<file path="src/rtl/conect_result_fifo_if.sv">
// Result handshake bundle between the conect operator, the capture FIFO
// and its downstream consumer.
interface conect_result_fifo_if;
    logic       in_valid;
    logic       in_ready;
    logic [8:0] in_data;
    logic [1:0] in_sel;
    logic       out_valid;
    logic       out_ready;
    logic [8:0] out_data;
    logic [1:0] out_sel;

    // FIFO side: accepts results, presents the head entry
    modport slave (
        input  in_valid, in_data, in_sel, out_ready,
        output in_ready, out_valid, out_data, out_sel
    );

    // Producer/consumer side
    modport master (
        output in_valid, in_data, in_sel, out_ready,
        input  in_ready, out_valid, out_data, out_sel
    );
endinterface

</file>
<file path="src/rtl/conect_result_fifo.sv">
// Capture stage for conect results: FWFT FIFO of {sel, s_out} entries plus
// running statistics (saturating sum and count of words with bit 8 set).
module conect_result_fifo #(
    parameter int DEPTH = 4,
    parameter int ACC_W = 12,
    parameter int CNT_W = 8
) (
    input  logic                     clk,
    input  logic                     rst_n,
    input  logic                     clr,
    conect_result_fifo_if.slave      bus,
    output logic [$clog2(DEPTH):0]   count,
    output logic                     full,
    output logic                     empty,
    output logic [ACC_W-1:0]         acc,
    output logic                     acc_sat,
    output logic [CNT_W-1:0]         carry_cnt
);
    localparam int AW = $clog2(DEPTH);
    localparam int CW = AW + 1;

    // Returns {overflow, clamped sum}
    function automatic logic [ACC_W:0] sat_add(input logic [ACC_W-1:0] a,
                                               input logic [8:0]       d);
        logic [ACC_W:0] s;
        s = {1'b0, a} + (ACC_W+1)'(d);
        if (s[ACC_W]) begin
            sat_add = {1'b1, {ACC_W{1'b1}}};
        end else begin
            sat_add = s;
        end
    endfunction

    logic [10:0]      mem_q [DEPTH];
    logic [AW-1:0]    wr_ptr_q, wr_ptr_d;
    logic [AW-1:0]    rd_ptr_q, rd_ptr_d;
    logic [CW-1:0]    count_q, count_d;
    logic [ACC_W-1:0] acc_q, acc_d;
    logic             acc_sat_q, acc_sat_d;
    logic [CNT_W-1:0] carry_cnt_q, carry_cnt_d;
    logic [ACC_W:0]   sum_w;
    logic             push, pop;

    assign full  = (count_q == CW'(DEPTH));
    assign empty = (count_q == '0);
    assign count = count_q;

    assign bus.in_ready  = !full;
    assign bus.out_valid = !empty;
    assign {bus.out_sel, bus.out_data} = empty ? 11'd0 : mem_q[rd_ptr_q];

    // A full FIFO refuses pushes even when a pop happens on the same edge
    assign push = bus.in_valid && !full;
    assign pop  = !empty && bus.out_ready;

    assign acc       = acc_q;
    assign acc_sat   = acc_sat_q;
    assign carry_cnt = carry_cnt_q;

    // Next-state for pointers, occupancy and statistics
    always_comb begin
        wr_ptr_d    = wr_ptr_q;
        rd_ptr_d    = rd_ptr_q;
        count_d     = count_q;
        acc_d       = acc_q;
        acc_sat_d   = acc_sat_q;
        carry_cnt_d = carry_cnt_q;
        sum_w       = sat_add(acc_q, bus.in_data);

        if (push) wr_ptr_d = wr_ptr_q + AW'(1);
        if (pop)  rd_ptr_d = rd_ptr_q + AW'(1);
        case ({push, pop})
            2'b10:   count_d = count_q + CW'(1);
            2'b01:   count_d = count_q - CW'(1);
            default: count_d = count_q;
        endcase

        // clr takes priority over a simultaneous push
        if (clr) begin
            acc_d       = '0;
            acc_sat_d   = 1'b0;
            carry_cnt_d = '0;
        end else if (push) begin
            acc_d     = sum_w[ACC_W-1:0];
            acc_sat_d = acc_sat_q | sum_w[ACC_W];
            if (bus.in_data[8] && (carry_cnt_q != {CNT_W{1'b1}})) begin
                carry_cnt_d = carry_cnt_q + CNT_W'(1);
            end
        end
    end

    // Control and statistics registers
    always_ff @(posedge clk or negedge rst_n) begin
        if (!rst_n) begin
            wr_ptr_q    <= '0;
            rd_ptr_q    <= '0;
            count_q     <= '0;
            acc_q       <= '0;
            acc_sat_q   <= 1'b0;
            carry_cnt_q <= '0;
        end else begin
            wr_ptr_q    <= wr_ptr_d;
            rd_ptr_q    <= rd_ptr_d;
            count_q     <= count_d;
            acc_q       <= acc_d;
            acc_sat_q   <= acc_sat_d;
            carry_cnt_q <= carry_cnt_d;
        end
    end

    // Entry storage; contents only matter while counted as occupied
    always_ff @(posedge clk) begin
        if (push) mem_q[wr_ptr_q] <= {bus.in_sel, bus.in_data};
    end
endmodule

</file>
<file path="src/flat_wrapper.sv">
// flat-port wrapper written by rule: the top's interface ports become plain ports
module conect_result_fifo_flat 
#(
    parameter int DEPTH = 4,
    parameter int ACC_W = 12,
    parameter int CNT_W = 8
)
  (clk, rst_n, clr, count, full, empty, acc, acc_sat, carry_cnt, bus_in_valid, bus_in_data, bus_in_sel, bus_out_ready, bus_in_ready, bus_out_valid, bus_out_data, bus_out_sel);
  conect_result_fifo_if bus_i ();
  input  logic clk;
  input  logic rst_n;
  input  logic clr;
  output logic [$clog2(DEPTH):0] count;
  output logic full;
  output logic empty;
  output logic [ACC_W-1:0] acc;
  output logic acc_sat;
  output logic [CNT_W-1:0] carry_cnt;
  input wire logic [$bits(bus_i.in_valid)-1:0] bus_in_valid;
  input wire logic [$bits(bus_i.in_data)-1:0] bus_in_data;
  input wire logic [$bits(bus_i.in_sel)-1:0] bus_in_sel;
  input wire logic [$bits(bus_i.out_ready)-1:0] bus_out_ready;
  output wire logic [$bits(bus_i.in_ready)-1:0] bus_in_ready;
  output wire logic [$bits(bus_i.out_valid)-1:0] bus_out_valid;
  output wire logic [$bits(bus_i.out_data)-1:0] bus_out_data;
  output wire logic [$bits(bus_i.out_sel)-1:0] bus_out_sel;
  assign bus_i.in_valid = bus_in_valid;
  assign bus_i.in_data = bus_in_data;
  assign bus_i.in_sel = bus_in_sel;
  assign bus_i.out_ready = bus_out_ready;
  assign bus_in_ready = bus_i.in_ready;
  assign bus_out_valid = bus_i.out_valid;
  assign bus_out_data = bus_i.out_data;
  assign bus_out_sel = bus_i.out_sel;
  conect_result_fifo #(.DEPTH(DEPTH), .ACC_W(ACC_W), .CNT_W(CNT_W)) u_core (.clk(clk), .rst_n(rst_n), .clr(clr), .bus(bus_i), .count(count), .full(full), .empty(empty), .acc(acc), .acc_sat(acc_sat), .carry_cnt(carry_cnt));
endmodule
</file>
<file path="config.mk">
export PLATFORM = ihp-sg13g2
export DESIGN_NAME = conect_result_fifo_flat
export DESIGN_NICKNAME = d
export VERILOG_FILES = /design/src/rtl/conect_result_fifo_if.sv /design/src/rtl/conect_result_fifo.sv /design/src/flat_wrapper.sv
export SDC_FILE = /design/constraint.sdc
export NUM_CORES = 1
export LEC_CHECK = 0
export BUFFER_PORTS_ARGS = -buffer_cell sg13g2_buf_2
export CAP_MARGIN = 20
export CORE_UTILIZATION = 45
export DETAILED_ROUTE_END_ITERATION = 10
export PLACE_DENSITY = 0.7
export SLEW_MARGIN = 10
export SYNTH_ARGS = -nofsm -noshare
export SYNTH_HDL_FRONTEND = slang
export SYNTH_SLANG_ARGS = --single-unit
</file>
<file path="constraint.sdc">
create_clock -name clk -period 2.1 [get_ports clk]
set_clock_uncertainty 0.15 [all_clocks]
set_input_delay 0.105 -clock clk [delete_from_list [all_inputs] [get_ports clk]]
set_output_delay 0.105 -clock clk [all_outputs]
set_load 0.01 [all_outputs]
</file>
==> results of run 1 <==
==> logic make-up (layout without fill, tap and decap cells) <==
group,after synthesis,after routing
flip-flops,72,72
XOR/XNOR,25,25
multiplexers,43,43
buffers and inverters,36,135
AO/OA/AOI/OAI,57,57
AND/OR/NAND/NOR,119,119
other,1,44
==> worst max-delay path by stage <==
stage / cells after the start / startpoint / end / slack [ns]
final: 9 / u_core.acc[0] / u_core.acc[1] / 0.19
after detailed placement: 9 / u_core.acc[0] / u_core.acc[1] / 0.15
after CTS: 9 / u_core.acc[0] / u_core.acc[1] / 0.13
after global routing: 9 / u_core.acc[0] / u_core.acc[1] / 0.05
after global placement: 9 / u_core.acc[0] / u_core.acc[3] / 0.25
after floorplan: 9 / u_core.acc[0] / u_core.acc[0] / 0.46
==> tightest hold or removal path: cells and delay by family <==
family | cells | cell delay, ns
buf+inv | 2 | 0.23
mux | 1 | 0.13
==> through the flow <==
stage	area, um^2	utilization	worst slack (ns)	hold WS [ns]
floorplan	7136	-	0.4582	0.05201
global placement	7628	0.5132	0.2522	0.1223
detailed placement	7628	0.5132	0.1502	0.1253
CTS	8292	0.5579	0.1304	0.008288
global route	8306	0.5588	0.04733	0.01562
finish	8306	0.5588	0.1936	0.01058
==> power groups by stage <==
stage                     registers (mW)  clock network, mW  logic (mW)
final                               2.81              0.963        1.51
after global routing                2.87               1.04        1.65
after CTS                           2.82              0.981        1.53
after detailed placement            2.84                  0        1.50
after global placement              2.82                  0        1.48
after floorplan                     2.75                  0        1.09
==> repair_timing <==
action	CTS	global route
setup buffers	0	2
hold buffers	14	0
endpoints found under the hold margin	55	0
setup endpoints to repair	0	8
==> flip-flops by register name, summed over array words and instances, names as in the netlist <==
| register | cells |
|---|---|
| u_core.carry_cnt | 8 |
| u_core.mem_q | 44 |
| u_core.acc_sat | 1 |
| u_core.acc | 12 |
| u_core.wr_ptr_q | 2 |
| u_core.count | 3 |
| u_core.rd_ptr_q | 2 |
==> cells in the mapped netlist, types with 2 or more instances <==
library cell / instances / share of area
dfrbpq_1: 72 / 0.52
o21ai_1: 34 / 0.045
mux2_1: 28 / 0.074
nand2_1: 28 / 0.030
nor2_1: 21 / 0.022
xnor2_1: 18 / 0.038
buf_1: 16 / 0.017
inv_1: 14 / 0.011
nor2b_1: 14 / 0.019
a21oi_1: 12 / 0.016
nor3_1: 12 / 0.016
mux4_1: 11 / 0.061
nand3_1: 9 / 0.012
and2_1: 8 / 0.011
xor2_1: 7 / 0.015
a221oi_1: 5 / 0.011
a21o_1: 4 / 0.0074
and4_1: 4 / 0.0085
mux2_2: 4 / 0.012
nand3b_1: 4 / 0.0074
nand4_1: 4 / 0.0064
nand2b_1: 3 / 0.0040
nor4_1: 3 / 0.0048
or2_1: 3 / 0.0040
a22oi_1: 2 / 0.0032
and3_1: 2 / 0.0037
buf_2: 2 / 0.0027
buf_4: 2 / 0.0043
buf_8: 2 / 0.0069
==> layout make-up <==
cell class / count / area (um^2) / area share
Clock buffer: 17 / 391.9 / 0.04718
Clock inverter: 8 / 43.55 / 0.005242
Inverter: 14 / 76.20 / 0.009174
Multi-Input combinational cell: 244 / 3003 / 0.3615
Sequential cell: 72 / 3527 / 0.4246
Tie cell: 44 / 319.3 / 0.03844
Timing Repair Buffer: 96 / 945.3 / 0.1138
==> per-layer routing <==
layer	vias to the layer above	part of all wire	GRT usage
Metal1	1540	-	-
Metal2	1287	0.55	0.1734
Metal3	37	0.44	0.1065
Metal4	0	0.013	0
Metal5	-	0	0
==> flow_metrics.tcl, run 1 <==
set metrics [dict create \
    run_status "complete, but fails checks" \
    violations_in_the_final_reports "max-fanout violations" \
    finalMaxSlewViolations 0 \
    io_pins 55 \
    drt-metal2-wl_um 6557 \
    main_combinational_cell_family_by_area_after_synthesis "simple AND/OR/NAND/NOR gates" \
    route.metal4.wl_um 158 \
    fp.dieArea_um2 25010 \
    setup-tns-final_ns 0 \
    half_perimeter_wire_length_after_detailed_placement_um 9053 \
    rsz0062_at_grt "no" \
    number_of_diodes_added_for_antenna_fixing 0 \
    final_hold_vios 0 \
    detail_route.first_pass.iterations 4 \
    vias_per_cell 5.786 \
    synth-xor-area-share 0.05318 \
    yosys_most_used_dff "dfrbpq_1" \
    hold_start "bus_in_data[4]" \
    worstReg2RegEnd "u_core.acc[1]" \
    setup_viol 0 \
    grt_util_all_layers 0.06813 \
    cts.sinks 72 \
    grt_pass1_vias 3001 \
    ant_nets 0 \
    timing.reg2reg.worst_path_depth 9 \
    whs_path_depth 3 \
    power_frac_comb 0.285 \
    drive_above_1_share 0.1636 \
    slowest_delay_ns 0.24 \
    grt_antenna_before_repair 0 \
    worst_setup_path_end_kind "flop" \
    power.share.sequential 0.533 \
    cts_root_buf "buf_4" \
    die-height_um 158.1 \
    final_common_cell "dfrbpq_1" \
    r2r_setup_slack_ns 0.19 \
    timing.critical_path.from_type "flop" \
    worst_slew_margin_rel 0.8409 \
    cts_max_level 4 \
    critical_path.slowest_cell "dfrbpq_1" \
    area_growth_syn_to_layout_pct 21.72 \
    yosysSeqAreaShare 0.5169 \
    final.min_clock_period_ns 1.906 \
    metal3_length_um 5186 \
    worstHoldEndpoint "u_core.mem_q[2][4]" \
    fillers 800 \
    ys.warnings.count 1 \
    worst-slew-pin-transition_ns 0.3989 \
    fin_cells 495 \
    power_per_cell_area_nw_per_um2 636.1 \
    finalPower_mw 5.283 \
    post_synth_inst_count 353 \
    die_width_um 158.1 \
    clkTransAtPathRegs_ns 0.03 \
    cts_buffer_depth 2 \
    path_cells "a21o_1, a221oi_1, o21ai_1, and2_1, a221oi_1, o21ai_1, nand4_1, buf_4, o21ai_1" \
    globalRouteOverflowTotal 0 \
    cts_inserted_buffers 17 \
    cts_tree "built" \
    cpLargestDelayFamily "compound AO/OA/AOI/OAI gates" \
    numPlacedInstances 454 \
    crit_type "flop to flop" \
    floorplan.initialDensity 0.4591 \
    postSynthRegisterBits 72 \
    maxCapViolCount 0 \
    leakage_nw 462.3 \
    dr.first_iter.drc_count 165 \
    ir_drop_mv 10.48 \
    yosysUniqueCellTypes 34 \
    hold_class "input port to flop" \
    synthesis.area_um2 6824 \
    cp_max_fo 8 \
    psw_mw 1.234 \
    drv_fanout 1 \
    worstPathRequired_ns 2.15 \
    syn-mean-instance-area_um2 19.33 \
    routedWlPerCell_um 24.05 \
    finish.net_count 505 \
    synth.mux.area_fraction 0.1476 \
    post_cts_resized 0 \
    fp-row-count 32 \
    routed-via-count 2864 \
    clk-insertion-delay-late_ns 0.33 \
    finalWirelength_um 11900 \
    synth-compound-area-share 0.08241 \
    io_buffer_count 54 \
    timing.critical_path.arrival_ns 1.96 \
    core-area_um2 14860 \
    routability_congestion_estimate_from_global_placement 0.4858 \
    fmax_mhz 524.5 \
    critPathMostFrequentCell "o21ai_1" \
    grt_start_max_net_pins 17 \
    period_share 0.9078 \
    layout_common_cells "72 x dfrbpq_1, 55 x buf_2, 44 x tiehi, 34 x o21ai_1" \
    floorplan.tapcells 0 \
    cp.buffers_inverters 1 \
    internal_power_mw 4.049 \
    residual_drc_count 0 \
    reg2reg_from "u_core.acc[0]" \
    synth_simple_gate_area_share 0.1569 \
    clock_power_share 0.182 \
    grt_pass1_wl_um 18980 \
    swShare 0.2336 \
]
(Power assumes the default switching activity.)
==> run 2, diff against run 1 <==
--- a/constraint.sdc
+++ b/constraint.sdc
@@ -4,2 +4,2 @@
 set_output_delay 0.105 -clock clk [all_outputs]
-set_load 0.01 [all_outputs]
+set_load 0.005 [all_outputs]
==> run 2 against run 1 <==
Compared with the run above:
- the run still ends with max-fanout violations unresolved
- combinational power fell by 4%
- register-to-register slack improved by 0.03 ns
- power fell by 0.92%
- largest power group unchanged
==> flow_metrics.tcl, run 2 (synthesis gave the netlist of run 1 again) <==
set metrics [dict create \
    power.share.sequential 0.538 \
    hold_class "input port to flop" \
    grtUsagemetal3 0.1058 \
    drive_above_1_share 0.1626 \
    residual_drc_count 0 \
    finalPower_mw 5.235 \
    grt_util_metal4 0 \
    worst_slew_margin_rel 0.8305 \
    cts_buffer_depth 2 \
    post_cts_resized 0 \
    cts_root_buf "buf_4" \
    floorplan.tapcells 0 \
    dr.first_iter.drc_count 191 \
    finalWirelength_um 11970 \
    finalMaxSlewViolations 0 \
    psw_mw 1.186 \
    setup-tns-final_ns 0 \
    final_util 0.5569 \
    final_common_cell "dfrbpq_1" \
    number_of_diodes_added_for_antenna_fixing 0 \
    worst_setup_path_end_kind "flop" \
    io_buffer_count 54 \
    leakage_nw 465.8 \
    worstPathRequired_ns 2.15 \
    timing.critical_path.from_type "flop" \
    cts_inserted_buffers 17 \
    design_area_um2 8277 \
    finish.net_count 502 \
    run_status "complete, but fails checks" \
    io_pins 55 \
    routedWlPerCell_um 24.34 \
    final.hold.worst_slack_ns 0.02236 \
    cts_tree "built" \
    die_width_um 158.1 \
    final_hold_vios 0 \
    crit_type "flop to flop" \
    core-area_um2 14860 \
    fp.dieArea_um2 25010 \
    layout_common_cells "72 x dfrbpq_1, 55 x buf_2, 44 x tiehi, 34 x o21ai_1" \
    grt_util_all_layers 0.06800 \
    routability_congestion_estimate_from_global_placement 0.4857 \
    violations_in_the_final_reports "max-fanout violations" \
    vias_per_cell 5.770 \
    clkTransAtPathRegs_ns 0.03 \
    rsz0062_at_grt "no" \
    cts_max_level 4 \
    largest_register_ff_count 44 \
    max_flop_register "u_core.mem_q" \
    area_growth_syn_to_layout_pct 21.30 \
    fillers 788 \
    ir_drop_mv 9.686 \
    clock_power_share 0.185 \
    grt_start_max_net_pins 17 \
    power_per_cell_area_nw_per_um2 632.4 \
    fmax_mhz 533.2 \
    setup_viol 0 \
    cp_max_fo 8 \
    gr-usage-metal2 0.1737 \
    final.min_clock_period_ns 1.876 \
    grt_antenna_before_repair 0 \
    period_share 0.8931 \
    swShare 0.2267 \
    worst-slew-pin-transition_ns 0.4251 \
    timing.critical_path.arrival_ns 1.93 \
    detail_route.first_pass.iterations 4 \
    power_frac_comb 0.278 \
    fp-row-count 32 \
    maxCapViolCount 0 \
    grt_pass1_vias 3054 \
    floorplan.initialDensity 0.4591 \
    grt_pass1_wl_um 19330 \
    global_route.peak_usage_layer "Metal2" \
    cts.sinks 72 \
    place_area_um2 7622 \
    ant_nets 0 \
    clk-insertion-delay-late_ns 0.33 \
    die-height_um 158.1 \
    routed-via-count 2839 \
    half_perimeter_wire_length_after_detailed_placement_um 9114 \
    globalRouteOverflowTotal 0 \
    internal_power_mw 4.048 \
    drv_fanout 1 \
]
## run 2: power groups by stage
| stage | Combinational [mW] | Clock, mW | Sequential (mW) |
|---|---|---|---|
| finish | 1.45 | 0.966 | 2.81 |
| global route | 1.62 | 1.05 | 2.86 |
| CTS | 1.49 | 0.985 | 2.82 |
| detailed placement | 1.46 | 0 | 2.84 |
| global placement | 1.44 | 0 | 2.82 |
| floorplan | 1.05 | 0 | 2.74 |
## run 2: per-layer routing
| metal | wire, um | vias to the layer above |
|---|---|---|
| Metal3 | 5143 | 29 |
| Metal1 | - | 1533 |
| Metal4 | 132 | 0 |
| Metal5 | 0 | - |
| Metal2 | 6699 | 1277 |
## run 2: cell type report
type / instances / area [um^2] / area share
Multi-Input combinational cell: 244 / 3003 / 0.3628
Clock buffer: 17 / 391.9 / 0.04735
Timing Repair Buffer: 93 / 916.3 / 0.1107
Tie cell: 44 / 319.3 / 0.03858
Sequential cell: 72 / 3527 / 0.4261
Clock inverter: 8 / 43.55 / 0.005261
Inverter: 14 / 76.20 / 0.009206
## run 2: what timing repair did
action,in CTS,in global routing
hold endpoints to repair,50,0
setup buffers,0,1
hold buffers,13,0
endpoints found under the setup margin,0,8
## run 2: final timing paths
check,start,to,slack [ns],cells past startpoint
max,u_core.acc[0],u_core.acc[0],0.22,9
min,bus_in_data[0],u_core.mem_q[1][0],0.02,3
max reg2reg,u_core.acc[0],u_core.acc[0],0.22,9
min reg2reg,u_core.mem_q[3][7],u_core.mem_q[3][7],0.13,2
max in group asynchronous,rst_n,u_core.carry_cnt[7],1.27,3
min in group asynchronous,rst_n,u_core.acc[10],0.21,2
## run 2: metrics by stage
step | std cells | setup WS [ns]
after global placement | 453 | 0.2529
after global routing | 492 | 0.03087
final | 492 | 0.2245
after floorplan | 396 | 0.4767
after CTS | 491 | 0.1423
after detailed placement | 453 | 0.1629
## run 2: critical path, cell delays in order (launching register included)
cell	delay [ns]
dfrbpq_1	0.24
and2_1	0.14
a21o_1	0.12
a21oi_1	0.07
a221oi_1	0.25
a221oi_1	0.18
o21ai_1	0.21
nand4_1	0.20
buf_4	0.15
o21ai_1	0.04
